[src/rtl/spi_trans_sequencer.sv]
// Sequences one multi-word SPI transaction: SS setup, per-word TX pop / shift / optional RX push, SS hold, done.
// Optional stall watchdog is compiled in when SPI_SEQ_TIMEOUT_EN is defined.
module spi_trans_sequencer #(
  parameter int DATA_W   = 32,
  parameter int LEN_W    = 8,
  parameter int SS_W     = 4,
  parameter int SS_SETUP = 2,
  parameter int SS_HOLD  = 2,
  parameter int TIMEOUT  = 1024
) (
  input  logic              clk_i,
  input  logic              reset_n_i,
  input  logic              trans_start_i,
  input  logic [LEN_W-1:0]  trans_len_i,
  input  logic [SS_W-1:0]   trans_ss_i,
  input  logic              trans_rx_en_i,
  input  logic              abort_i,
  output logic              busy_o,
  output logic              trans_done_o,
  output logic [1:0]        err_o,
  input  logic              tx_empty_i,
  input  logic [DATA_W-1:0] tx_data_i,
  output logic              tx_pull_o,
  input  logic              rx_full_i,
  output logic [DATA_W-1:0] rx_data_o,
  output logic              rx_push_o,
  output logic              sh_start_o,
  output logic [DATA_W-1:0] sh_data_o,
  input  logic              sh_done_i,
  input  logic [DATA_W-1:0] sh_data_i,
  output logic [SS_W-1:0]   ss_n_o
);

  localparam int CNT_MAX = (SS_SETUP > SS_HOLD) ? SS_SETUP : SS_HOLD;
  localparam int CNT_W   = (CNT_MAX < 2) ? 1 : $clog2(CNT_MAX);
  // The LOAD cycle itself is the last setup cycle, so SETUP lasts SS_SETUP-1 cycles.
  localparam logic [CNT_W-1:0] SETUP_LAST = CNT_W'((SS_SETUP > 1) ? SS_SETUP - 2 : 0);
  localparam logic [CNT_W-1:0] HOLD_LAST  = CNT_W'(SS_HOLD - 1);

  localparam logic [1:0] ERR_OK      = 2'd0;
  localparam logic [1:0] ERR_ABORT   = 2'd1;
  localparam logic [1:0] ERR_TIMEOUT = 2'd2;

  typedef enum logic [2:0] {
    IDLE, SETUP, LOAD, SHIFT, STORE, NEXT, HOLD
  } state_t;

  state_t             state_reg;
  logic [LEN_W-1:0]   rem_reg;
  logic [CNT_W-1:0]   cnt_reg;
  logic               rx_en_reg;
  logic               abort_pend_reg;
  logic               timeout_hit;

`ifdef SPI_SEQ_TIMEOUT_EN
  localparam int WD_W = $clog2(TIMEOUT + 1);

  logic [WD_W-1:0] wd_cnt_reg;
  logic            stall;

  always_comb begin
    stall = 1'b0;
    case (state_reg)
      LOAD:    stall = tx_empty_i;
      SHIFT:   stall = !sh_done_i;
      STORE:   stall = rx_full_i;
      default: stall = 1'b0;
    endcase
  end

  // Any non-stalled cycle in these states is a state change, so clearing on !stall restarts the count.
  always_ff @(posedge clk_i or negedge reset_n_i) begin
    if (!reset_n_i) begin
      wd_cnt_reg <= '0;
    end else if (stall) begin
      wd_cnt_reg <= wd_cnt_reg + WD_W'(1);
    end else begin
      wd_cnt_reg <= '0;
    end
  end

  assign timeout_hit = stall && (wd_cnt_reg == WD_W'(TIMEOUT - 1));
`else
  // Watchdog absent: stalls wait indefinitely.
  assign timeout_hit = 1'b0 & (TIMEOUT != 0);
`endif

  always_ff @(posedge clk_i or negedge reset_n_i) begin
    if (!reset_n_i) begin
      state_reg      <= IDLE;
      rem_reg        <= '0;
      cnt_reg        <= '0;
      rx_en_reg      <= 1'b0;
      abort_pend_reg <= 1'b0;
      ss_n_o         <= '1;
      busy_o         <= 1'b0;
      trans_done_o   <= 1'b0;
      err_o          <= ERR_OK;
      tx_pull_o      <= 1'b0;
      rx_push_o      <= 1'b0;
      sh_start_o     <= 1'b0;
      rx_data_o      <= '0;
      sh_data_o      <= '0;
    end else begin
      tx_pull_o    <= 1'b0;
      rx_push_o    <= 1'b0;
      sh_start_o   <= 1'b0;
      trans_done_o <= 1'b0;

      case (state_reg)
        IDLE: begin
          if (trans_start_i) begin
            err_o <= ERR_OK;
            if (trans_len_i == '0) begin
              trans_done_o <= 1'b1;
            end else begin
              rem_reg        <= trans_len_i;
              rx_en_reg      <= trans_rx_en_i;
              abort_pend_reg <= 1'b0;
              cnt_reg        <= '0;
              ss_n_o         <= ~trans_ss_i;
              busy_o         <= 1'b1;
              state_reg      <= (SS_SETUP > 1) ? SETUP : LOAD;
            end
          end
        end

        SETUP: begin
          if (abort_i) begin
            err_o     <= ERR_ABORT;
            cnt_reg   <= '0;
            state_reg <= HOLD;
          end else if (cnt_reg == SETUP_LAST) begin
            cnt_reg   <= '0;
            state_reg <= LOAD;
          end else begin
            cnt_reg <= cnt_reg + CNT_W'(1);
          end
        end

        LOAD: begin
          if (abort_i) begin
            err_o     <= ERR_ABORT;
            cnt_reg   <= '0;
            state_reg <= HOLD;
          end else if (timeout_hit) begin
            err_o     <= ERR_TIMEOUT;
            cnt_reg   <= '0;
            state_reg <= HOLD;
          end else if (!tx_empty_i) begin
            tx_pull_o  <= 1'b1;
            sh_data_o  <= tx_data_i;
            sh_start_o <= 1'b1;
            state_reg  <= SHIFT;
          end
        end

        // The engine is never cut mid-word; an abort is remembered until it reports done.
        SHIFT: begin
          if (sh_done_i) begin
            if (abort_pend_reg || abort_i) begin
              err_o     <= ERR_ABORT;
              cnt_reg   <= '0;
              state_reg <= HOLD;
            end else begin
              rx_data_o <= sh_data_i;
              state_reg <= rx_en_reg ? STORE : NEXT;
            end
          end else if (timeout_hit) begin
            err_o     <= (abort_pend_reg || abort_i) ? ERR_ABORT : ERR_TIMEOUT;
            cnt_reg   <= '0;
            state_reg <= HOLD;
          end else if (abort_i) begin
            abort_pend_reg <= 1'b1;
          end
        end

        STORE: begin
          if (abort_i) begin
            err_o     <= ERR_ABORT;
            cnt_reg   <= '0;
            state_reg <= HOLD;
          end else if (timeout_hit) begin
            err_o     <= ERR_TIMEOUT;
            cnt_reg   <= '0;
            state_reg <= HOLD;
          end else if (!rx_full_i) begin
            rx_push_o <= 1'b1;
            state_reg <= NEXT;
          end
        end

        NEXT: begin
          if (abort_i) begin
            err_o     <= ERR_ABORT;
            cnt_reg   <= '0;
            state_reg <= HOLD;
          end else if (rem_reg == LEN_W'(1)) begin
            cnt_reg   <= '0;
            state_reg <= HOLD;
          end else begin
            rem_reg   <= rem_reg - LEN_W'(1);
            state_reg <= LOAD;
          end
        end

        HOLD: begin
          if (cnt_reg == HOLD_LAST) begin
            ss_n_o       <= '1;
            busy_o       <= 1'b0;
            trans_done_o <= 1'b1;
            cnt_reg      <= '0;
            state_reg    <= IDLE;
          end else begin
            cnt_reg <= cnt_reg + CNT_W'(1);
          end
        end

        default: state_reg <= IDLE;
      endcase
    end
  end

endmodule

[config.mk]
export PLATFORM = ihp-sg13g2
export DESIGN_NAME = spi_trans_sequencer
export DESIGN_NICKNAME = d
export VERILOG_FILES = /design/src/rtl/spi_trans_sequencer.sv
export SDC_FILE = /design/constraint.sdc
export NUM_CORES = 1
export LEC_CHECK = 0
export ABC_AREA = 0
export BUFFER_PORTS_ARGS = -buffer_cell sg13g2_buf_2
export CORE_MARGIN = 30
export CORE_UTILIZATION = 45
export CTS_CLUSTER_DIAMETER = 150
export DETAILED_ROUTE_END_ITERATION = 10
export GPL_ROUTABILITY_DRIVEN = 0
export PLACE_DENSITY = 0.74
export SYNTH_ARGS = -nofsm -noshare
export SYNTH_HDL_FRONTEND = slang
export SYNTH_SLANG_ARGS = --single-unit
[constraint.sdc]
create_clock -name clk_i -period 1.1 [get_ports clk_i]
set_input_delay 0.22 -clock clk_i [delete_from_list [all_inputs] [get_ports clk_i]]
set_output_delay 0.22 -clock clk_i [all_outputs]
set_load 0.01 [all_outputs]
---- After elaboration in Yosys (flattened, before gate mapping) ----
Index checks and enable logic that the tools add are counted.
storage, ports and cells
  register bits ........................... 88
  input port bits ......................... 84
  output and inout port bits .............. 75
  word-level logic and storage cells ...... 119
cells by class
  add/sub/neg operators ................... 2
  equal/unequal tests ..................... 22
  mux-type cells .......................... 57
  bitwise logic cells ..................... 5
  reduce and logical (&&, ||, !) cells .... 20
operators with widths
  kind                                                 number
  two-way mux 3 bit                                    12
  two-way mux 8 bit                                    4
  two-way mux 1 bit                                    25
  one-hot mux 3 bit (7 select lines)                   1
  != test 2 bit, second input constant                 9
  one-hot mux 8 bit (2 select lines)                   1
  AND reduction 5 bit                                  3
  AND reduction 7 bit                                  2
  two-way mux 4 bit                                    3
  != test 3 bit, second input constant                 4
  two-way mux 2 bit                                    5
  equality test 3 bit, second input constant           3
  AND reduction 3 bit                                  3
  equality test 8 x 1 -> 1 bit, second input constant  1
  logical NOT 8 bit                                    1
  one-hot mux 4 bit (2 select lines)                   1
  subtractor 8 x 1 -> 8 bit, second input constant     1
  equality test 3 x 2 -> 1 bit, second input constant  2
  one-hot mux 1 bit (2 select lines)                   3
  one-hot mux 1 bit (6 select lines)                   1
  one-hot mux 2 bit (3 select lines)                   1
  nonzero test 2 bit                                   3
  nonzero test 6 bit                                   1
  != test 2 x 1 -> 1 bit, second input constant        2
  other kinds (10)                                     14

---- Longest topological paths before layout ----
Gate-level depths: netlist of run 1.
  depth in word-level cells ............... 4
  gate-level depth with buffers ........... 8
  gate-level depth less buffers ........... 5

---- Least setup slack after synthesis of run 1 ----
Ideal clock, no wire load.
  path kind ............................... flip-flop to flip-flop
  start ................................... reg rem_reg[4]
  end ..................................... reg rem_reg[4]
  setup time .............................. 127 ps
  arrival time ............................ 917 ps
  required time ........................... 973 ps
  setup slack ............................. 56 ps
  cell stages (with the launch flop) ...... 8
  buffers on the path ..................... 2
  clock period less this slack ............ 1,044 ps
  path through ............................ dfrbpq_1 -> nor4_2 -> nand4_1 -> a22oi_1 -> buf_4 -> buf_16 -> o21ai_1 -> o21ai_1
between the ends
  cells in the longest elaborated chain, start to end .. 4
  elaborated cells between the ends (all ways) .. 7
  classes of those cells .................. add/sub: 1; eq/ne: 2; mux: 3; reduce/logical: 1
RTL lines
  item                                line  RTL
  start, declared                     49    logic [LEN_W-1:0] rem_reg;
  start signal, assigned              117   rem_reg <= trans_len_i;
  start signal, assigned              202   rem_reg <= rem_reg - LEN_W'(1);
  subtractor 8 x 1 -> 8 bit           202
  two-way mux 8 bit                   198   end else if (rem_reg == LEN_W'(1)) begin
  two-way mux 8 bit                   194   if (abort_i) begin
  one-hot mux 8 bit (2 select lines)  110   case (state_reg)
Parallel ways exist; a longest one is shown, timed or not. The select of a mux whose other input is x is not followed.
A chain may end at the register's enable or synchronous reset.

---- Final worst setup path of run 1 ----
  start ................................... reg rem_reg[2]
  end ..................................... reg rem_reg[7]
Same word-level chain as after synthesis.

==> reports/metrics.csv, run 1 <==
metric,value,unit
die_width,185.8,µm
grt_antenna_before_repair,0,
drv_fanout,1,
net-switching-power,2.955,mW
grt_use_total,6.572,%
maxSlewHeadroom,91.21,%
synth_top_area_cell,dfrbpq_1,
fp-row-count,33,
violations,max-fanout violations,
ios,159,
vdd_drop_max,0.03284,V
overflow,0,
wl_per_cell,30.43,µm
portBuffers,157,
syn2layout_area_growth,34.60,%
postSynthAreaPerCell,21.85,µm²
clkSinkCount,87,
crit_type,reg -> reg,
worstPathRequired,1310,ps
tap_cells,0,
htree_levels,4,
switching_share,24.19,%
synth_most_common_cell,dfrbpq_1,
synth_common_cells,"dfrbpq_1 (87), mux2_1 (67), o21ai_1 (22)",
tightest_slew,220.3,ps
via_per_inst,5.501,
ant_nets,0,
setup_viol,0,
p_per_area,1274,nW/µm²
synth_seq_cells,87,
finalHoldViolCount,0,
ys_types,31,
cts_buffer_depth,2,
grt_pass1_wl,25000,µm
synth.area.top_cells,"dfrbpq_1 (60%), mux2_1 (17%), o21ai_1 (2.8%)",
leakagePower,451.5,nW
fin_skew,3.073,ps
drt-initial-drc-count,147,
dpl-instance-area,9047,µm²
drv_cap,0,
power,12.22,mW
critPathLaunchType,register,
grt_pass1_vias,3387,
final_area,9585,µm²
syn_nets,410,
clock_latency,330,ps
ctsRootBufferMaster,buf_4,
dp_cells,538,
drv_slew,0,
die_h,185.8,µm
ys_seq_area_share,59.85,%
hpwl,14480,µm
diodes,0,
seq_power_share,55.0,%
status,"complete, but fails checks",
power.internal,9.261,mW
wl,17320,µm
fin_crit,1058,ps
syn_inst,326,
cts_buffers,17,
power_frac_comb,29.1,%
vias,3130,
synth_ff_type,dfrbpq_1,
syn_area,7122,µm²
nets,646,
drive_gt1_share,38.84,%
cts_tree,built,
cts.clk_slew.worst_paths,40,ps
rsz0062_at_grt,true,
grt_max_degree,17,
hold_slack,51.39,ps
fmax,945.5,MHz
finalCritPeriodShare,96.15,%
crit_path_end_kind,register,
synth_top_cell_area_share,59.85,%
die-area,34520,µm²
start_util,45.57,%
setup-tns-final,0,ps
p_clk_share,15.8,%
path_max_fanout,4,
yosys_warnings,1,
hold_path_class,in -> reg,
dr.pass1.iters,4,
worstPathArrival,1270,ps
final_cells,569,
coreArea,15630,µm²
drc,0,
-- routing by layer --
layer | up-vias | GRT usage (%) | wire (µm) | part of all wire [%]
Metal1 | 1682 | - | - | -
Metal2 | 1419 | 17.83 | 10080 | 58
Metal3 | 29 | 9.401 | 7022 | 41
Metal4 | 0 | 0 | 212 | 1.2
Metal5 | - | 0 | 0 | 0
-- logic make-up after synthesis --
kind of cell | count (synthesis) | share of synthesized area, %
flip-flops | 87 | 59.85
other | 1 | 0.1019
buffers and inverters | 40 | 5.019
AND/OR/NAND/NOR | 81 | 10.98
multiplexers | 67 | 17.07
AO/OA/AOI/OAI | 50 | 6.978
-- final cells by class --
class | count | area (µm²)
clock buffer | 17 | 391.9
multi-input combinational | 198 | 2517
fill | 787 | 6042
tie | 1 | 7.258
timing repair buffer | 238 | 2248
clock inverter | 9 | 48.99
inverter | 19 | 105.2
sequential | 87 | 4267
-- timing repair --
item | 4_1_cts | 5_1_grt
setup endpoints to repair | 0 | 25
resized for setup | 0 | 15
hold buffers | 0 | 1
setup buffers | 0 | 4
endpoints found under the hold margin | 0 | 1
-- placed cells by master (no fill, tap or decap) --
master | synthesis | layout
dlygate4sd3_1 | 0 | 1
nand2b_1 | 9 | 9
nand4_1 | 4 | 4
buf_1 | 9 | 49
buf_8 | 1 | 23
nor4_2 | 4 | 4
dfrbpq_2 | 0 | 3
or3_1 | 2 | 2
a21oi_1 | 14 | 13
nand3_1 | 4 | 4
nor3_2 | 0 | 1
nand2_1 | 15 | 15
nor2b_1 | 6 | 5
buf_16 | 1 | 1
a21oi_2 | 1 | 2
nand3b_1 | 5 | 5
nor3_1 | 7 | 6
tielo | 1 | 1
o21ai_1 | 22 | 22
a22oi_1 | 6 | 6
a221oi_1 | 1 | 1
a21o_1 | 6 | 6
nor2_2 | 1 | 2
nor2b_2 | 1 | 2
and2_1 | 3 | 2
dfrbpq_1 | 87 | 84
or2_1 | 4 | 4
buf_2 | 5 | 174
nor2_1 | 14 | 13
mux2_1 | 67 | 67
inv_1 | 18 | 27
inv_2 | 1 | 1
buf_4 | 5 | 7
or4_1 | 2 | 2
and2_2 | 0 | 1
-- stage by stage --
stage | utilization [%] | setup WS (ps)
after floorplan | - | 55.88
after global placement | 57.84 | -43.88
after detailed placement | 57.89 | -91.79
after CTS | 60.71 | 2.573
after global routing | 61.34 | -23.73
final | 61.34 | 42.36
-- power groups by stage --
| stage | Sequential, mW | Combinational [mW] | Clock, mW |
|---|---|---|---|
| after global routing | 6.83 | 3.91 | 2.10 |
| after floorplan | 6.87 | 1.69 | 0 |
| after detailed placement | 6.75 | 3.53 | 0 |
| after CTS | 6.72 | 3.55 | 1.98 |
| final | 6.72 | 3.56 | 1.94 |
| after global placement | 6.70 | 3.47 | 0 |
-- critical path: stages, from the launching register on --
cell,delay [ps]
dfrbpq_2,200
buf_8,80
or4_1,230
nor4_2,180
nor2_1,70
o21ai_1,80
nor2b_1,100
-- worst paths after layout --
| check | startpoint | endpoint | slack, ps | cells past startpoint |
|---|---|---|---|---|
| max in group asynchronous | reset_n_i | sh_data_o[8]$_DFFE_PN0P_ | 510 | 4 |
| min | trans_ss_i[0] | ss_n_o[0]$_DFFE_PN1P_ | 50 | 3 |
| max | rem_reg[2]$_DFFE_PN0P_ | rem_reg[7]$_DFFE_PN0P_ | 40 | 6 |
| min reg2reg | ss_n_o[0]$_DFFE_PN1P_ | ss_n_o[0]$_DFFE_PN1P_ | 300 | 2 |
| max reg2reg | rem_reg[2]$_DFFE_PN0P_ | rem_reg[7]$_DFFE_PN0P_ | 40 | 6 |
| min in group asynchronous | reset_n_i | sh_data_o[12]$_DFFE_PN0P_ | 140 | 1 |
Power figures use the tool's default switching activity.
==> run 2, diff against run 1 <==
--- a/config.mk
+++ b/config.mk
@@ -8,11 +8,12 @@
 export ABC_AREA = 0
 export BUFFER_PORTS_ARGS = -buffer_cell sg13g2_buf_2
 export CORE_MARGIN = 30
-export CORE_UTILIZATION = 45
+export CORE_UTILIZATION = 30
 export CTS_CLUSTER_DIAMETER = 150
 export DETAILED_ROUTE_END_ITERATION = 10
 export GPL_ROUTABILITY_DRIVEN = 0
-export PLACE_DENSITY = 0.74
+export PLACE_DENSITY = 0.5
+export SLEW_MARGIN = 20
 export SYNTH_ARGS = -nofsm -noshare
 export SYNTH_HDL_FRONTEND = slang
 export SYNTH_SLANG_ARGS = --single-unit
==> constraint.sdc (replaced) <==
create_clock -name clk_i -period 1.24 [get_ports clk_i]
set_input_delay 0.248 -clock clk_i [delete_from_list [all_inputs] [get_ports clk_i]]
set_output_delay 0.248 -clock clk_i [all_outputs]
set_load 0.01 [all_outputs]
==> reports/metrics.csv, run 2 (same netlist as run 1, synthesis figures left out) <==
metric,value,unit,change
via_per_inst,5.539,,+0.70%
critPathLaunchType,register,,
finalCritPeriodShare,91.85,%,-4.3 points
reg2reg_from,state_reg[1]$_DFFE_PN0P_,,
cts_buffer_depth,2,,unchanged
ant_nets,0,,unchanged
diodes,0,,unchanged
hold_slack,108.5,ps,+57.13 ps
crit_type,reg -> reg,,
drv_cap,0,,unchanged
wl_metal2,9025,µm,-10%
overflow,0,,unchanged
cts.clk_slew.worst_paths,30,ps,about the same
min_from,rx_full_i,,
p_per_area,1220,nW/µm²,-4.3%
hold_path_class,in -> reg,,
drv_fanout,1,,unchanged
grt_pass1_wl,25130,µm,+0.52%
postLayoutCoreUtil,41.74,%,-20 points
dr.pass1.iters,4,,unchanged
leakagePower,916.9,nW,+100%
tightest_slew,281.2,ps,+60.87 ps
fp-row-count,40,,+21%
dpl-instance-area,8885,µm²,-1.8%
dr_wl_metal4,95,µm,-55%
drv_slew,0,,unchanged
coreArea,23220,µm²,+49%
crit_path_end_kind,register,,
final_area,9694,µm²,+1.1%
htree_levels,4,,unchanged
portBuffers,157,,unchanged
power,11.83,mW,-3.2%
ctsRootBufferMaster,buf_8,,
final_cells,545,,-4.2%
layout_commonest_cell,buf_2,,
worst_slack,101.1,ps,+58.72 ps
fin_crit,1139,ps,+81.28 ps
setup-tns-final,0,ps,unchanged
clock_latency,300,ps,-30 ps
die-area,45830,µm²,+33%
hpwl,14690,µm,+1.4%
layout_common_cells,"buf_2 (168), dfrbpq_1 (85), mux2_1 (67), buf_1 (33), inv_1 (27)",,
worstPathRequired,1410,ps,+100 ps
fin_skew,5.462,ps,+2.389 ps
fmax,878.0,MHz,-7.1%
start_util,30.66,%,-15 points
grt_use_total,5.099,%,-1.5 points
tap_cells,0,,unchanged
setup_viol,0,,unchanged
r2r_end,rem_reg[3]$_DFFE_PN0P_,,
worstPathArrival,1310,ps,+40 ps
clkSinkCount,87,,unchanged
wl,17590,µm,+1.6%
routed-wl-metal3,8466,µm,+21%
path_max_fanout,8,,+4
r2r_setup_slack,100,ps,+60 ps
dp_cells,519,,-3.5%
violations,max-fanout violations,,
grt_max_degree,17,,unchanged
syn2layout_area_growth,36.13,%,
hold_path_end,rx_push_o$_DFF_PN0_,,
drive_gt1_share,38.53,%,-0.31 points
vdd_drop_max,0.01349,V,-59%
wl_per_cell,32.27,µm,+6.0%
die_h,214.1,µm,+15%
grt_antenna_before_repair,0,,unchanged
finalHoldViolCount,0,,unchanged
cts_tree,built,,
status,"complete, but fails checks",,
cts_buffers,17,,unchanged
rsz0062_at_grt,false,,
reg2reg_depth,7,,+1
grt_pass1_vias,3397,,+0.30%
die_width,214.1,µm,+15%
hold_depth,2,,-1
ios,159,,unchanged
vias,3019,,-3.5%
drc,0,,unchanged
nets,622,,-3.7%
maxSlewHeadroom,88.79,%,-2.4 points
drt-initial-drc-count,150,,+2.0%
place_ws,31.67,ps,+123.5 ps
-- run 2: what timing repair did --
item / in CTS / in global routing
setup buffers: 0 / 0
resized for setup: 0 / 4
endpoints found under the hold margin: 0 / 0
hold buffers: 0 / 0
endpoints found under the setup margin: 0 / 7
-- run 2: worst max-delay path: stages, from the launching register on --
cell	delay, ps
dfrbpq_2	220
buf_2	120
nor2b_2	70
nor2b_2	140
a22oi_1	120
buf_2	140
o21ai_1	100
nor2b_1	110
-- run 2: layer usage --
| layer | part of all wire, % | track usage (%) | vias up |
|---|---|---|---|
| Metal1 | - | - | 1634 |
| Metal2 | 51 | 11.78 | 1363 |
| Metal3 | 48 | 8.895 | 22 |
| Metal4 | 0.54 | 0 | 0 |
| Metal5 | 0 | 0 | - |
-- run 2: how the worst max path moves through the flow --
stage / startpoint / endpoint / slack (ps) / depth (start not counted)
6_report: state_reg[1]$_DFFE_PN0P_ / rem_reg[3]$_DFFE_PN0P_ / 100 / 7
5_1_grt: state_reg[1]$_DFFE_PN0P_ / rem_reg[3]$_DFFE_PN0P_ / 20 / 7
4_1_cts: state_reg[1]$_DFFE_PN0P_ / rem_reg[3]$_DFFE_PN0P_ / 20 / 7
3_5_place_dp: state_reg[1]$_DFFE_PN0P_ / rem_reg[3]$_DFFE_PN0P_ / 30 / 7
3_3_place_gp: abort_i / sh_data_o[30]$_DFFE_PN0P_ / 60 / 5
2_1_floorplan: trans_len_i[4] / rem_reg[4]$_DFFE_PN0P_ / 190 / 7
-- run 2: final cells by class --
class / instances / area [µm²]
fill: 1408 / 13530
inverter: 19 / 105.2
multi-input combinational: 198 / 2502
timing repair buffer: 214 / 2016
sequential: 87 / 4266
clock inverter: 9 / 48.99
tie: 1 / 7.258
clock buffer: 17 / 749.3
-- run 2: power breakdown --
group	total [mW]	switching [mW]	internal [mW]
logic	3.03	1.42	1.62
clock network	2.86	0.903	1.95
registers	5.94	0.422	5.52
==> run 3, diff against run 2 <==
--- a/config.mk
+++ b/config.mk
@@ -12,7 +12,8 @@
 export CTS_CLUSTER_DIAMETER = 150
 export DETAILED_ROUTE_END_ITERATION = 10
 export GPL_ROUTABILITY_DRIVEN = 0
-export PLACE_DENSITY = 0.5
+export GPL_TIMING_DRIVEN = 0
+export PLACE_DENSITY = 0.52
 export SLEW_MARGIN = 20
 export SYNTH_ARGS = -nofsm -noshare
 export SYNTH_HDL_FRONTEND = slang
==> constraint.sdc (replaced) <==
create_clock -name clk_i -period 0.9 [get_ports clk_i]
set_input_delay 0.18 -clock clk_i [delete_from_list [all_inputs] [get_ports clk_i]]
set_output_delay 0.18 -clock clk_i [all_outputs]
set_load 0.01 [all_outputs]
==> reports/metrics.csv, run 3 (same netlist as run 1, synthesis figures left out) <==
metric,value,unit,change
leakagePower,868.7,nW,-5.3%
cts_buffers,17,,unchanged
worstPathArrival,1330,ps,+20 ps
crit_chain,buf_8 -> buf_2 -> buf_8 -> nand4_1 -> nor2_2 -> buf_2 -> buf_8 -> buf_16 -> mux2_1,,
cpMostUsedCell,buf_8,,
critPathLaunchType,register,,
grtUsagemetal4,0,%,unchanged
tap_cells,0,,unchanged
routed-wl-metal3,9623,µm,+14%
violations,"max-fanout violations, negative setup slack",,
cts.hold.buffers_added,0,,unchanged
worst_slack,-251.9,ps,-353.0 ps
status,"complete, but fails checks",,
portBuffers,157,,unchanged
wl_metal2,9420,µm,+4.4%
slowest_stage,dfrbpq_2,,
power.internal,13.81,mW,+52%
htree_levels,4,,unchanged
dpl-instance-area,8961,µm²,+0.86%
die-area,45830,µm²,unchanged
tightest_slew,246.2,ps,-34.95 ps
dr_wl_metal4,119,µm,+25%
finalHoldViolCount,0,,unchanged
crit_path_end_kind,register,,
worstPathRequired,1080,ps,-330 ps
maxSlewHeadroom,90.18,%,+1.4 points
seq_power_share,45.7,%,-4.5 points
drv_slew,0,,unchanged
dp_cells,512,,-1.3%
grt-busiest-layer,Metal2,,
p_clk_share,22.3,%,-1.8 points
via_per_inst,5.574,,+0.63%
fillers,1315,,-6.6%
fin_skew,6.541,ps,+1.079 ps
final_area,11060,µm²,+14%
grt_use_total,5.496,%,+0.40 points
layout_common_cells,"buf_2 (169), dfrbpq_1 (79), mux2_1 (67), buf_1 (39), buf_16 (35)",,
cpPeakStageDelay,190,ps,-30 ps
grt_pass1_vias,3592,,+5.7%
dr.pass1.iters,4,,unchanged
postLayoutCoreUtil,47.64,%,+5.9 points
layout_commonest_cell,buf_2,,
cts.clk_slew.worst_paths,30,ps,about the same
die_width,214.1,µm,unchanged
vdd_drop_max,0.01759,V,+30%
ctsRootBufferMaster,buf_8,,
final_cells,585,,+7.3%
wl,19160,µm,+9.0%
drive_gt1_share,45.81,%,+7.3 points
hpwl,15210,µm,+3.5%
net-switching-power,4.187,mW,+53%
cts_buffer_depth,2,,unchanged
grt_antenna_before_repair,0,,unchanged
clock_latency,300,ps,about the same
clkSinkCount,87,,unchanged
syn2layout_area_growth,55.36,%,
drv_fanout,1,,unchanged
start_util,30.66,%,unchanged
wl_per_cell,32.76,µm,+1.5%
switching_share,23.27,%,+0.093 points
overflow,0,,unchanged
coreArea,23220,µm²,unchanged
metal3_usage,10.06,%,+1.2 points
die_h,214.1,µm,unchanged
setup_viol,86,,+86
power_frac_comb,31.9,%,+6.3 points
fp-row-count,40,,unchanged
drv_cap,0,,unchanged
vias,3261,,+8.0%
p_per_area,1626,nW/µm²,+33%
ios,159,,unchanged
hold_path_class,in -> reg,,
ant_nets,0,,unchanged
nets,657,,+5.6%
diodes,0,,unchanged
rsz0062_at_grt,true,,
drc,0,,unchanged
drt-initial-drc-count,119,,-21%
fin_crit,1152,ps,+12.97 ps
cts_tree,built,,
setup-tns-final,-16960,ps,-16960 ps
use_metal2,12.09,%,+0.32 points
path_max_fanout,8,,unchanged
crit_type,reg -> reg,,
fmax,868.1,MHz,-1.1%
grt_max_degree,17,,unchanged
grt_pass1_wl,27030,µm,+7.6%
finalCritPeriodShare,128.0,%,+36 points
-- run 3: final cells by class --
cell class                 count  area [µm²]  area share, %
sequential                    87        4277          38.65
timing repair buffer         232        2809          25.39
multi-input combinational    198        2567          23.20
clock buffer                  22       785.6          7.101
buffer                        17       442.7          4.001
inverter                      19       127.0          1.148
clock inverter                 9       48.99         0.4428
tie                            1       7.258        0.06560
-- run 3: per-stage QoR --
step	total power, mW	setup WS (ps)	hold slack [ps]
after floorplan	10.63	-100.1	238.7
after global placement	12.57	-678.2	290.7
after detailed placement	12.69	-601.1	293.8
after CTS	17.85	-227.1	6.741
after global routing	18.81	-311.2	1.594
final	17.99	-251.9	16.76
-- run 3: final timing paths --
| kind | startpoint | to | slack (ps) | depth (start not counted) |
|---|---|---|---|---|
| hold / removal | rx_full_i | rx_push_o$_DFF_PN0_ | 20 | 2 |
| min in group asynchronous | reset_n_i | state_reg[1]$_DFFE_PN0P_ | 360 | 3 |
| max in group asynchronous | reset_n_i | rx_data_o[19]$_DFFE_PN0P_ | 100 | 5 |
| hold reg to reg | ss_n_o[3]$_DFFE_PN1P_ | ss_n_o[3]$_DFFE_PN1P_ | 300 | 2 |
| setup reg to reg | state_reg[0]$_DFFE_PN0P_ | rx_data_o[19]$_DFFE_PN0P_ | -250 | 9 |
| setup / recovery | state_reg[0]$_DFFE_PN0P_ | rx_data_o[19]$_DFFE_PN0P_ | -250 | 9 |
-- run 3: layer usage --
metal	part of all wire, %	vias up
Metal5	0	-
Metal4	0.62	0
Metal3	50	27
Metal2	49	1531
Metal1	-	1703
-- run 3: repair_timing --
action | CTS | global route
setup buffers | 38 | 11
resized for setup | 94 | 33
endpoints found under the setup margin | 103 | 103
pin swaps | 23 | 16
cloned | 0 | 0
-- run 3: power by group through the flow --
stage               Combinational (mW)  Clock, mW  Sequential [mW]
CTS                               5.51       4.10             8.25
detailed placement                4.45          0             8.24
global placement                  4.34          0             8.23
finish                            5.75       4.02             8.23
global route                      6.19       4.24             8.38
floorplan                         2.22          0             8.41
-- run 3: worst max-delay path: cells and delay by family, from the launching register on --
kind          cells  cell delay (ps)
mux               1              150
buf+inv           6              470
simple gates      2              220
flops             1              190
